File: src/rtl/frame_decoder.sv
// frame_decoder
//   Pulls bytes from a receive queue and decodes framed sensor samples.
//   A frame is: header 0x00, tag byte, then payload. Tag 0x01 carries one
//   DIN byte; tags 0x02..0x05 (ADC0, ADC1, CADC0, CADC1) carry a 10-bit
//   sample as a low byte followed by a high byte of {6'b0, data[9:8]}.
//
// Ports
//   clk, rst_n           clock, asynchronous active-low reset
//   in_read, em_read     queue head byte and queue-empty flag
//   pp_read              pop strobe; the head byte is consumed this cycle
//   out_din / vld_din    last DIN byte and its one-cycle update strobe
//   out_adc0..out_cadc1  last 10-bit sample per channel
//   vld_adc0..vld_cadc1  one-cycle update strobe per channel
//   err_frame            one-cycle strobe on any framing violation
//   err_count            framing errors since reset, saturating at 0xFF
//   frame_count          good frames since reset, wrapping
//
// state | meaning
// ------+----------------------------------------------------------
// SYNC  | hunting for the 0x00 header
// TAG   | header seen, next byte selects the payload type
// LO    | expecting DIN byte or the low byte of a 10-bit sample
// HI    | expecting the high byte {6'b0, data[9:8]} of a 10-bit sample

module frame_decoder (
  input  logic        clk,
  input  logic        rst_n,
  input  logic [7:0]  in_read,
  input  logic        em_read,
  output logic        pp_read,
  output logic [7:0]  out_din,
  output logic        vld_din,
  output logic [9:0]  out_adc0,
  output logic [9:0]  out_adc1,
  output logic [9:0]  out_cadc0,
  output logic [9:0]  out_cadc1,
  output logic        vld_adc0,
  output logic        vld_adc1,
  output logic        vld_cadc0,
  output logic        vld_cadc1,
  output logic        err_frame,
  output logic [7:0]  err_count,
  output logic [15:0] frame_count
);

  typedef enum logic [1:0] {
    ST_SYNC = 2'd0,
    ST_TAG  = 2'd1,
    ST_LO   = 2'd2,
    ST_HI   = 2'd3
  } state_t;

  localparam logic [2:0] TAG_DIN   = 3'd1;
  localparam logic [2:0] TAG_ADC0  = 3'd2;
  localparam logic [2:0] TAG_ADC1  = 3'd3;
  localparam logic [2:0] TAG_CADC0 = 3'd4;
  localparam logic [2:0] TAG_CADC1 = 3'd5;

  state_t      state;
  state_t      state_next;
  logic [2:0]  tag;
  logic [2:0]  tag_next;
  logic [7:0]  lo_buf;
  logic [7:0]  lo_next;
  logic        cooldown;
  logic        armed;
  logic        pop;

  logic        err_next;
  logic        vld_din_next;
  logic [3:0]  vld_ch_next;   // {cadc1, cadc0, adc1, adc0}
  logic [9:0]  sample_next;

  // armed keeps the first pop off until the first rising edge after reset
  // release; cooldown enforces one idle cycle after every pop.
  assign pop     = armed & ~cooldown & ~em_read;
  assign pp_read = pop;

  always_ff @(posedge clk or negedge rst_n) begin
    if (!rst_n) begin
      state    <= ST_SYNC;
      tag      <= 3'd0;
      lo_buf   <= 8'd0;
      armed    <= 1'b0;
      cooldown <= 1'b0;
    end else begin
      state    <= state_next;
      tag      <= tag_next;
      lo_buf   <= lo_next;
      armed    <= 1'b1;
      cooldown <= pop;
    end
  end

  always_comb begin
    state_next   = state;
    tag_next     = tag;
    lo_next      = lo_buf;
    err_next     = 1'b0;
    vld_din_next = 1'b0;
    vld_ch_next  = 4'b0000;
    sample_next  = {in_read[1:0], lo_buf};

    if (pop) begin
      case (state)
        ST_SYNC: begin
          if (in_read == 8'h00) begin
            state_next = ST_TAG;
          end else begin
            err_next = 1'b1;
          end
        end

        ST_TAG: begin
          if ((in_read >= 8'h01) && (in_read <= 8'h05)) begin
            tag_next   = in_read[2:0];
            state_next = ST_LO;
          end else if (in_read == 8'h00) begin
            // repeated header: flag it but treat it as the start of a frame
            err_next = 1'b1;
          end else begin
            err_next   = 1'b1;
            state_next = ST_SYNC;
          end
        end

        ST_LO: begin
          if (tag == TAG_DIN) begin
            vld_din_next = 1'b1;
            state_next   = ST_SYNC;
          end else begin
            lo_next    = in_read;
            state_next = ST_HI;
          end
        end

        ST_HI: begin
          state_next = ST_SYNC;
          if (in_read[7:2] == 6'd0) begin
            case (tag)
              TAG_ADC0:  vld_ch_next = 4'b0001;
              TAG_ADC1:  vld_ch_next = 4'b0010;
              TAG_CADC0: vld_ch_next = 4'b0100;
              TAG_CADC1: vld_ch_next = 4'b1000;
              default:   vld_ch_next = 4'b0000;
            endcase
          end else begin
            err_next = 1'b1;
          end
        end

        default: state_next = ST_SYNC;
      endcase
    end
  end

  always_ff @(posedge clk or negedge rst_n) begin
    if (!rst_n) begin
      out_din     <= 8'd0;
      out_adc0    <= 10'd0;
      out_adc1    <= 10'd0;
      out_cadc0   <= 10'd0;
      out_cadc1   <= 10'd0;
      vld_din     <= 1'b0;
      vld_adc0    <= 1'b0;
      vld_adc1    <= 1'b0;
      vld_cadc0   <= 1'b0;
      vld_cadc1   <= 1'b0;
      err_frame   <= 1'b0;
      err_count   <= 8'd0;
      frame_count <= 16'd0;
    end else begin
      vld_din   <= vld_din_next;
      vld_adc0  <= vld_ch_next[0];
      vld_adc1  <= vld_ch_next[1];
      vld_cadc0 <= vld_ch_next[2];
      vld_cadc1 <= vld_ch_next[3];
      err_frame <= err_next;

      if (vld_din_next)   out_din   <= in_read;
      if (vld_ch_next[0]) out_adc0  <= sample_next;
      if (vld_ch_next[1]) out_adc1  <= sample_next;
      if (vld_ch_next[2]) out_cadc0 <= sample_next;
      if (vld_ch_next[3]) out_cadc1 <= sample_next;

      if (err_next && (err_count != 8'hFF)) begin
        err_count <= err_count + 8'd1;
      end
      if (vld_din_next || (vld_ch_next != 4'b0000)) begin
        frame_count <= frame_count + 16'd1;
      end
    end
  end

endmodule
File: config.mk
export PLATFORM = ihp-sg13g2
export DESIGN_NAME = frame_decoder
export DESIGN_NICKNAME = d
export VERILOG_FILES = /design/src/rtl/frame_decoder.sv
export SDC_FILE = /design/constraint.sdc
export NUM_CORES = 1
export LEC_CHECK = 0
export BUFFER_PORTS_ARGS = -buffer_cell sg13g2_buf_4
export CAP_MARGIN = 20
export CORE_MARGIN = 35
export CORE_UTILIZATION = 60
export CTS_BUF_LIST = sg13g2_buf_8
export DETAILED_ROUTE_END_ITERATION = 10
export PLACE_DENSITY = 0.9
export SLEW_MARGIN = 40
export SYNTH_ARGS = -nofsm -noshare
export SYNTH_HDL_FRONTEND = slang
export SYNTH_SLANG_ARGS = --single-unit
export TNS_END_PERCENT = 30
File: constraint.sdc
create_clock -name clk -period 3.3 [get_ports clk]
set_input_delay 0.165 -clock clk [delete_from_list [all_inputs] [get_ports clk]]
set_output_delay 0.165 -clock clk [all_outputs]
set_load 0.02 [all_outputs]
# Yosys cells after proc, flatten, opt, wreduce, memory -nomap -nowiden
# Index checks and enable logic that the tools add are counted.
dict set report word_totals {
  mem_bits_ro 0
  mem_bits_rw 0
  inputBits 11
  register_bits 93
  elab_cells 65
  latch_bits 0
  out_inout_bits 79
  n_memories 0
}
dict set report classes {
  mul 0
  n_bitwise 5
  n_reduce_logical 10
  order_cmp 2
  shift 0
  n_addsub 2
  mux 17
  n_eq_ne 11
  n_div 0
}
# cell n
set ops {}
lappend ops {{16-bit by 1-bit adder with 16-bit output, second input constant} 1}
lappend ops {{4-bit case mux with 4 select lines} 1}
lappend ops {{4-bit 2-to-1 mux} 3}
lappend ops {{3-bit AND reduction} 3}
lappend ops {{8-bit by 1-bit adder with 8-bit output, second input constant} 1}
lappend ops {{8-bit by 1-bit >= comparator with 1-bit output, second input constant} 1}
lappend ops {{8-bit by 3-bit <= comparator with 1-bit output, second input constant} 1}
lappend ops {{8-bit zero test} 1}
lappend ops {{2-bit 2-to-1 mux} 4}
lappend ops {{8-bit inequality test, second input constant} 1}
lappend ops {{2-bit case mux with 4 select lines} 1}
lappend ops {{1-bit 2-to-1 mux} 7}
lappend ops {{3-bit by 2-bit equality test with 1-bit output, second input constant} 2}
lappend ops {{3-bit equality test, second input constant} 2}
lappend ops {{6-bit zero test} 1}
lappend ops {{2-bit equality test, second input constant} 2}
lappend ops {{4-bit nonzero test} 1}
lappend ops {{3-bit by 1-bit equality test with 1-bit output, second input constant} 1}
lappend ops {{3-bit inequality test, second input constant} 1}
lappend ops {{1-bit NOT} 3}
lappend ops {{1-bit case mux with 3 select lines} 1}
lappend ops {{1-bit bitwise AND} 2}
lappend ops {{2-bit by 1-bit equality test with 1-bit output, second input constant} 1}
lappend ops {{1-bit logical AND} 2}
lappend ops {{other kinds (3)} 3}

# Longest topological paths before layout
# Gate-level depths: netlist of run 1.
dict set report depth {
  depth_word 7
  ltp_mapped 7
}

# Least setup slack after synthesis of run 1
# Ideal clock, no wire load.
dict set report synth_timing {
  path_kind {flip-flop to flip-flop}
  from {register frame_count[2]}
  to {register frame_count[15]}
  t_arrival_ps 1009
  t_required_ps 3175
  path_stages_with_launch 7
  path_slack_ps 2166
  period_less_slack_ps 1134
  path_cell_list {dfrbpq_1 > nand4_1 > nor2_1 > nand4_1 > buf_1 > a21oi_1 > xor2_1}
}
dict set report synth_between {
  elab_chain_len 1
}
# item line_no
set synth_lines {}
lappend synth_lines {{start: declaration} 43} ;# output logic [15:0] frame_count
lappend synth_lines {{start signal: assignment} 190} ;# frame_count <= frame_count + 16'd1;
lappend synth_lines {{16-bit by 1-bit adder with 16-bit output} 190}
# Every way passes these cells.
# A chain may end at the register's enable or synchronous reset.

# Final worst setup path of run 1
dict set report layout_timing {
  from {register state[0]}
  to {register frame_count[12]}
}
dict set report layout_between {
  elab_chain_len 5
}
# item line_no
set layout_lines {}
lappend layout_lines {{start: declaration} 59} ;# state_t state;
lappend layout_lines {{start signal: assignment} 87} ;# state <= state_next;
lappend layout_lines {{2-bit equality test} 105} ;# case (state)
lappend layout_lines {{4-bit 2-to-1 mux} 105}
lappend layout_lines {{4-bit 2-to-1 mux} 104} ;# if (pop) begin
lappend layout_lines {{4-bit nonzero test} 189} ;# if (vld_din_next || (vld_ch_next != 4'b0000)) begin
lappend layout_lines {{1-bit logical OR (*)} 189}
# Mark *: on every way between the ends. The rest lies on a longest branch, timed or not.

==> results of run 1 <==
==> flip-flops by register name (all words and copies together), names as in the netlist, 2 cells and up <==
signal,flops
frame_count,16
state,2
tag,3
out_adc0,10
lo_buf,8
out_cadc1,10
err_count,8
out_cadc0,10
out_din,8
out_adc1,10
==> critical path, stage by stage, from the launching register on <==
cell      delay, ps
dfrbpq_1        210
buf_1           120
nand2b_1        140
nor3_1          230
nand4_1         440
a21oi_1         200
xor2_1          160
==> per-stage QoR <==
step	util [%]	std cells	hold slack (ps)
floorplan	-	299	262
global placement	73.2	397	274
detailed placement	73.2	397	281
CTS	76.8	417	130
global route	76.8	417	115
finish	76.8	417	141
==> power breakdown <==
| group | internal, mW | total [mW] | switching [mW] |
|---|---|---|---|
| Sequential | 1.56 | 1.59 | 0.0275 |
| Clock | 0.377 | 0.639 | 0.261 |
| Combinational | 0.0559 | 0.116 | 0.0601 |
| Total | 2.00 | 2.34 | 0.349 |
==> area by class of cell <==
| type | count | area share, % |
|---|---|---|
| Multi-Input combinational cell | 178 | 26.5 |
| Timing Repair Buffer | 114 | 16.6 |
| Inverter | 11 | 0.676 |
| Tie cell | 1 | 0.0819 |
| Clock inverter | 3 | 0.184 |
| Sequential cell | 93 | 51.4 |
| Clock buffer | 17 | 4.53 |
==> per-layer routing <==
metal / share of wire (%) / global-route usage (%)
Metal3: 42 / 9.44
Metal4: 2.0 / 0
Metal2: 56 / 15.9
Metal5: 0.25 / 0
==> cell families after synthesis <==
group                  count (synthesis)  share of synthesized area (%)
flip-flops                            93                           63.6
multiplexers                          59                           14.9
AND/OR/NAND/NOR                       72                           10.2
XOR/XNOR                              20                           4.05
buffers and inverters                 27                           3.60
AO/OA/AOI/OAI                         27                           3.49
other                                  1                          0.101
==> how the worst max path moves through the flow <==
stage / start / end / slack [ps] / cells after the start
floorplan: em_read / err_count[6] / 2170 / 6
global placement: state[0] / out_adc0[7] / 1770 / 7
detailed placement: state[0] / frame_count[12] / 1710 / 6
CTS: state[0] / out_adc0[1] / 1680 / 7
global route: state[0] / frame_count[12] / 1500 / 6
finish: state[0] / frame_count[12] / 1660 / 6
==> layout by cell type (no fill, tap or decap), drive strengths merged, types with 6 or more instances in the layout <==
cell / netlist / routed
nor3: 9 / 9
nand3: 10 / 10
dfrbpq: 93 / 93
buf: 16 / 131
nand4: 9 / 9
xnor2: 7 / 7
xor2: 13 / 13
o21ai: 6 / 6
mux2: 59 / 59
inv: 11 / 14
nand2: 14 / 14
a21oi: 19 / 19
==> impl_metrics.csv, run 1 <==
group,metric,value,unit
outcome,status,"finished with violations",
outcome,violations,"max-fanout violations",
yosys,synth.ff_latch_count,93,
die,initial_utilization,62.1,%
drt,drt_wl_total,14500,µm
clocking,cts_tree,"done",
layout,syn_to_final_growth,23.6,%
yosys,synth_warnings,1,
layout,nets,427,
yosys,syn_area,7170,µm²
clocking,cts_buffers,17,
sta,hold_viol_final,0,
worst_setup_path,cp.arrival,1730,ps
global_route,grt_pass1_vias,2757,
worst_setup_path,worstSetupPathType,"flip-flop to flip-flop",
flow_run,max_cap_viol_count,0,
die,die_w,179,µm
drt,drc_errors,0,
layout,stdcell_area,8860,µm²
worst_setup_path,crit_path_max_fanout,8,
global_route,antenna_found_initial,0,
clocking,cts_hold_buf,0,
yosys,syn_nets,310,
clocking,cts_setup_buffers,0,
clocking,cts_resized,0,
die,die_y,179,µm
drt,antenna_left,0,
sta,slew_headroom,80.0,%
clocking,cts-root-buf,"buf_8",
drt,dr.pass1.iters,4,
yosys,yosysMostFrequentCell,"dfrbpq_1",
placed_design,hpwl,11600,µm
sta,worstMarginPinSlew,502,ps
sta,fmax,609,MHz
worst_setup_path,r2r_slack,1660,ps
global_route,gr-total-overflow,0,
placed_design,port_buffers,89,
placed_design,place_ws,1710,ps
global_route,groute.usage.overall,6.15,%
sta,rsz0062_at_grt,"false",
sta,finalSetupViolCount,0,
power_and_ir_drop,power.total,2.34,mW
layout,multiInputGateArea,2340,µm²
drt,wl_metal2,8060,µm
layout,drive_above_1_share,27.3,%
yosys,synth_top_cell_area_share,63.6,%
drt,viasPerCell,6.22,
yosys,ys_types,33,
sta,fin_skew,3.78,ps
drt,avgRoutedWirePerCell,34.8,µm
clocking,htree_levels,4,
power_and_ir_drop,power.leakage,244,nW
drt,dr_wl_metal3,6130,µm
yosys,ys.flop_type,"dfrbpq_1",
yosys,synth_common_cells,"dfrbpq_1 (93), mux2_1 (59), a21oi_1 (19), xor2_1 (13), nand2_1 (12)",
sta,drv_fanout,1,
worst_setup_path,crit_required,3390,ps
clocking,clockBufferDepth,2,
global_route,grt_first_pass_wirelength,21300,µm
power_and_ir_drop,ir_drop,2.31,mV
layout,diodes,0,
sta,drv_slew,0,
sta,setup_tns,0,ps
worst_setup_path,start_kind,"flip-flop",
layout,ff_latch_area,4560,µm²
hold_path,holdCritPathClass,"primary input to asynchronous set/reset pin",
die,taps,0,
yosys,synth_largest_area_cell,"dfrbpq_1",
drt,drt_iter0_drc,182,
yosys,synth_area_leaders,"dfrbpq_1 (64%), mux2_1 (15%), xor2_1 (2.6%)",
yosys,syn_inst,299,
worst_setup_path,rr_startpoint,"state[0]",
worst_setup_path,r2r_end,"frame_count[12]",
die,core-area,11500,µm²
clocking,worstSkewPairLatency,230,ps
worst_setup_path,endpoint_kind,"flip-flop",
drt,wl_metal4,297,µm
sta,layout_setup_ws,1660,ps
layout,fillCellCount,426,
worst_setup_path,reg2reg_depth,6,
yosys,avgSynthCellArea,24.0,µm²
sta,fin_crit_sh,49.7,%
die,ios,90,
die,die_area,32100,µm²
clocking,cts.sinks,93,
drt,vias,2594,
power_and_ir_drop,power_density,265,nW/µm²
sta,finalCriticalPeriod,1640,ps
die,num_rows,28,
yosys,yosysSeqAreaShare,63.6,%
global_route,grt_max_degree,17,
placed_design,place_area,8440,µm²
placed_design,gp_congestion,0.544,
clocking,clk_pin_slew_worst_paths,30,ps
Note: power is estimated with default switching activity, not from simulation.
==> run 2, diff against run 1 <==
--- a/config.mk
+++ b/config.mk
@@ -8,10 +8,10 @@
 export BUFFER_PORTS_ARGS = -buffer_cell sg13g2_buf_4
 export CAP_MARGIN = 20
 export CORE_MARGIN = 35
-export CORE_UTILIZATION = 60
+export CORE_UTILIZATION = 55
 export CTS_BUF_LIST = sg13g2_buf_8
 export DETAILED_ROUTE_END_ITERATION = 10
-export PLACE_DENSITY = 0.9
+export PLACE_DENSITY = 0.84
 export SLEW_MARGIN = 40
 export SYNTH_ARGS = -nofsm -noshare
 export SYNTH_HDL_FRONTEND = slang
==> constraint.sdc (replaced) <==
create_clock -name clk -period 1.7 [get_ports clk]
set_input_delay 0.085 -clock clk [delete_from_list [all_inputs] [get_ports clk]]
set_output_delay 0.085 -clock clk [all_outputs]
set_load 0.02 [all_outputs]
==> impl_metrics.csv, run 2 (same netlist as run 1, synthesis figures left out) <==
group,metric,value,unit
drt,dr_wl_metal3,6240,µm
power_and_ir_drop,swShare,15.0,%
clocking,cts_resized,0,
power_and_ir_drop,power.leakage,293,nW
sta,fmax,686,MHz
outcome,violations,"max-fanout violations",
placed_design,hpwl,11600,µm
drt,dr.pass1.iters,4,
global_route,gr-total-overflow,0,
global_route,grt_max_degree,17,
sta,drv_slew,0,
worst_setup_path,crit_slowest_cell,"nor3_2",
drt,vias,2605,
layout,largest_reg_flops,16,
power_and_ir_drop,power.total,4.56,mW
clocking,clk_pin_slew_worst_paths,30,ps
layout,final_common_cell,"dfrbpq_1",
worst_setup_path,critPathBufInv,1,
worst_setup_path,crit_path_end,"out_adc0[9]",
clocking,worstSkewPairLatency,230,ps
global_route,grt_pass1_vias,2759,
die,taps,0,
power_and_ir_drop,pwr-share-clk,27.4,%
power_and_ir_drop,p_int,3.87,mW
layout,fillCellCount,530,
layout,top_register,"frame_count",
layout,mostFrequentLayoutCells,"dfrbpq_1 (93), buf_4 (89), mux2_1 (59), buf_1 (30), a21oi_1 (19)",
sta,finalSetupViolCount,0,
worst_setup_path,rr_startpoint,"state[1]",
sta,finalCriticalPeriod,1460,ps
clocking,cts.sinks,93,
drt,antenna_left,0,
hold_path,holdCritPathClass,"primary input to asynchronous set/reset pin",
worst_setup_path,endpoint_kind,"flip-flop",
worst_setup_path,crit_required,1810,ps
clocking,cts_buffers,17,
layout,syn_to_final_growth,24.4,%
placed_design,gp_congestion,0.520,
worst_setup_path,r2r_slack,240,ps
global_route,antenna_found_initial,0,
die,core-area,12500,µm²
worst_setup_path,crit_path_cell_trace,"nand2_1 -> nor4_2 -> nand2_2 -> nor3_2 -> buf_1 -> mux2_1",
layout,diodes,0,
die,die_area,33900,µm²
die,initial_utilization,57.5,%
worst_setup_path,cp.arrival,1570,ps
clocking,cts_setup_buffers,0,
worst_setup_path,worstSetupPathType,"flip-flop to flip-flop",
power_and_ir_drop,ir_drop,4.74,mV
sta,slew_headroom,86.5,%
sta,setup_tns,0,ps
global_route,grt_first_pass_wirelength,21400,µm
drt,drt_wl_total,14200,µm
global_route,groute.usage.overall,5.77,%
layout,drive_above_1_share,27.4,%
worst_setup_path,crit_path_max_fanout,8,
sta,hold_viol_final,0,
drt,wl_metal2,7690,µm
worst_setup_path,reg2reg_depth,6,
die,ios,90,
power_and_ir_drop,power_density,511,nW/µm²
worst_setup_path,cp.depth,6,
sta,fin_crit_sh,85.8,%
layout,nets,434,
die,die_w,184,µm
drt,drt_iter0_drc,134,
worst_setup_path,cp_top_family,"simple AND/OR/NAND/NOR gates",
sta,rsz0062_at_grt,"false",
clocking,cts-root-buf,"buf_8",
worst_setup_path,r2r_end,"out_adc0[9]",
flow_run,max_cap_viol_count,0,
worst_setup_path,slowest_delay,290,ps
sta,drv_fanout,1,
die,num_rows,29,
power_and_ir_drop,power_frac_seq,67.7,%
power_and_ir_drop,pwr-share-comb,5.0,%
sta,fin_skew,6.17,ps
drt,avgRoutedWirePerCell,33.4,µm
clocking,cts_tree,"done",
sta,worstMarginPinSlew,339,ps
drt,drc_errors,0,
clocking,cts_hold_buf,0,
drt,wl_metal4,237,µm
worst_setup_path,start_kind,"flip-flop",
worst_setup_path,startpoint,"state[1]",
clocking,htree_levels,4,
placed_design,port_buffers,89,
clocking,clockBufferDepth,2,
power_and_ir_drop,p_sw,682,µW
outcome,status,"finished with violations",
drt,viasPerCell,6.14,
die,die_y,184,µm
==> run 2: worst min-delay path by stage <==
stage | startpoint | end | slack, ps | cells past startpoint
floorplan | rst_n | armed | 180 | 0
global placement | frame_count[15] | frame_count[15] | 270 | 1
detailed placement | frame_count[15] | frame_count[15] | 280 | 1
CTS | rst_n | err_count[0] | 50 | 1
global route | rst_n | err_count[0] | 40 | 1
finish | rst_n | err_count[1] | 60 | 1
==> run 2: layout make-up <==
cell class	instances	area, µm²	area share (%)
Inverter	11	59.9	0.672
Timing Repair Buffer	121	1530	17.1
Sequential cell	93	4560	51.1
Tie cell	1	7.26	0.0814
Clock buffer	17	401	4.50
Clock inverter	3	16.3	0.183
Multi-Input combinational cell	178	2340	26.3
==> run 2: power groups by stage <==
stage | registers (mW) | clock network, mW | logic, mW
floorplan | 3.13 | 0 | 0.0612
global placement | 3.11 | 0 | 0.226
detailed placement | 3.11 | 0 | 0.232
CTS | 3.08 | 1.27 | 0.233
global route | 3.09 | 1.35 | 0.251
finish | 3.08 | 1.25 | 0.226
==> run 2: metrics by stage <==
step | hold WS [ps] | instances | cell area (µm²) | worst slack, ps | util [%]
6_report | 57.6 | 424 | 8910 | 241 | 71.5
3_3_place_gp | 270 | 404 | 8500 | 275 | 68.1
5_1_grt | 37.1 | 424 | 8910 | 139 | 71.5
4_1_cts | 45.6 | 424 | 8910 | 254 | 71.5
3_5_place_dp | 278 | 404 | 8500 | 240 | 68.1
2_1_floorplan | 182 | 299 | 7170 | 566 | -
==> run 2: routing by layer <==
metal   vias to the layer above  global-route usage [%]  share of wire, %
Metal5                        -                       0                 0
Metal4                        0                       0               1.7
Metal3                       36                    9.14                44
Metal2                     1204                    14.5                54
Metal1                     1365                       -                 -
==> run 3, diff against run 2 <==
--- a/config.mk
+++ b/config.mk
@@ -12,6 +12,7 @@
 export CTS_BUF_LIST = sg13g2_buf_8
 export DETAILED_ROUTE_END_ITERATION = 10
 export PLACE_DENSITY = 0.84
+export SETUP_SLACK_MARGIN = 0.3
 export SLEW_MARGIN = 40
 export SYNTH_ARGS = -nofsm -noshare
 export SYNTH_HDL_FRONTEND = slang
==> constraint.sdc (replaced) <==
create_clock -name clk -period 1.4 [get_ports clk]
set_input_delay 0.07 -clock clk [delete_from_list [all_inputs] [get_ports clk]]
set_output_delay 0.07 -clock clk [all_outputs]
set_load 0.02 [all_outputs]
==> impl_metrics.csv, run 3 (same netlist as run 1, synthesis figures left out) <==
group,metric,value,unit
outcome,status,"finished with violations",
outcome,violations,"max-fanout violations",
drt,dr.pass1.iters,4,
global_route,gr-total-overflow,0,
layout,fin_util,75.2,%
worst_setup_path,crit_slowest_cell,"dfrbpq_2",
drt,drc_errors,0,
clocking,cts_buffers,17,
layout,diodes,0,
drt,vias,2848,
die,num_rows,29,
worst_setup_path,crit_required,1500,ps
clocking,cts_tree,"done",
sta,whs,48.3,ps
clocking,cts.sinks,93,
clocking,clk_pin_slew_worst_paths,30,ps
clocking,worstSkewPairLatency,230,ps
placed_design,port_buffers,89,
layout,largest_reg_flops,16,
sta,setup_tns,0,ps
sta,drv_slew,0,
worst_setup_path,crit_path_cell_trace,"nand4_1 -> buf_2 -> buf_1 -> buf_1 -> buf_1 -> buf_1 -> buf_1 -> buf_1 -> buf_1 -> buf_1 -> a21oi_2 -> xnor2_1",
die,core-area,12500,µm²
placed_design,hpwl,11700,µm
layout,drive_above_1_share,34.3,%
sta,fin_skew,6.31,ps
worst_setup_path,slowest_delay,190,ps
drt,avgRoutedWirePerCell,33.3,µm
worst_setup_path,endpoint_kind,"flip-flop",
sta,fin_crit_sh,86.9,%
worst_setup_path,start_kind,"flip-flop",
sta,worstMarginPinSlew,239,ps
layout,final_common_cell,"buf_4",
layout,fin_cells,458,
sta,slew_headroom,90.5,%
global_route,grt_first_pass_wirelength,22400,µm
power_and_ir_drop,ir_drop,5.23,mV
sta,finalSetupViolCount,0,
hold_path,holdCritPathClass,"primary input to asynchronous set/reset pin",
sta,layout_setup_ws,183,ps
die,initial_utilization,57.5,%
placed_design,place_area,8550,µm²
flow_run,max_cap_viol_count,0,
clocking,htree_levels,4,
placed_design,gp_congestion,0.522,
layout,syn_to_final_growth,30.9,%
clocking,cts-root-buf,"buf_8",
global_route,top_usage_layer,"Metal2",
global_route,grt_pass1_vias,2936,
die,die_area,33900,µm²
worst_setup_path,cp.arrival,1320,ps
power_and_ir_drop,power.leakage,275,nW
global_route,grt_use_metal3,9.46,%
power_and_ir_drop,power_density,590,nW/µm²
sta,rsz0062_at_grt,"true",
worst_setup_path,crit_path_max_fanout,2,
die,die_y,184,µm
die,ios,90,
layout,stdcell_area,9380,µm²
drt,viasPerCell,6.22,
global_route,antenna_found_initial,0,
drt,drt_wl_total,15200,µm
sta,hold_viol_final,0,
global_route,groute.usage.overall,6.01,%
placed_design,dp_cells,410,
worst_setup_path,path_common_cell,"buf_1",
drt,drt_iter0_drc,200,
worst_setup_path,worstSetupPathType,"flip-flop to flip-flop",
die,taps,0,
sta,drv_fanout,1,
global_route,grt_max_degree,17,
die,die_w,184,µm
global_route,use_metal4,0,%
layout,top_register,"frame_count",
global_route,grtUsagemetal2,15.2,%
sta,fmax,822,MHz
clocking,clockBufferDepth,2,
placed_design,place_ws,83.6,ps
layout,mostFrequentLayoutCells,"buf_4 (97), dfrbpq_1 (87), mux2_1 (59), buf_1 (49), buf_8 (20)",
drt,antenna_left,0,
layout,nets,468,
sta,finalCriticalPeriod,1220,ps
power_and_ir_drop,power.total,5.54,mW
run 3: cell type report:
cell class / count / area (µm²)
clock buffer: 17 / 401
clock inverter: 3 / 16.3
fill: 481 / 3090
inverter: 11 / 65.3
multi-input combinational: 178 / 2430
sequential: 93 / 4570
tie: 1 / 7.26
timing repair buffer: 155 / 1890
run 3: critical path, delay by kind of cell (launching register included):
family / cells / cell delay (ps)
simple gates: 1 / 110
xor+xnor: 1 / 90
buf+inv: 9 / 650
flops: 1 / 190
compound gates: 1 / 60
run 3: metal layers:
layer	up-vias	share of wire [%]	wire length, µm
Metal1	1433	-	-
Metal3	72	42	6420
Metal4	0	2.7	410
Metal5	-	0	0
Metal2	1343	55	8420
run 3: timing repair:
action	4_1_cts	5_1_grt
pin swaps	16	10
setup endpoints to repair	80	82
gates resized for setup	36	12
setup buffers	20	8
hold buffers	0	0
run 3: power breakdown:
part / internal [mW] / switching [mW]
registers: 3.68 / 0.0619
clock network: 0.890 / 0.624
logic: 0.135 / 0.143
run 3: final timing paths:
kind                            slack, ps              end       startpoint  cells after the start
worst max-delay path                  180   frame_count[4]   frame_count[0]                     12
worst min-delay path                   50     err_count[2]            rst_n                      1
worst max register to register        180   frame_count[4]   frame_count[0]                     12
worst min register to register        280  frame_count[15]  frame_count[15]                      1
max in group asynchronous             840      out_adc0[8]            rst_n                      3
min in group clk                       50        lo_buf[3]       in_read[3]                      2
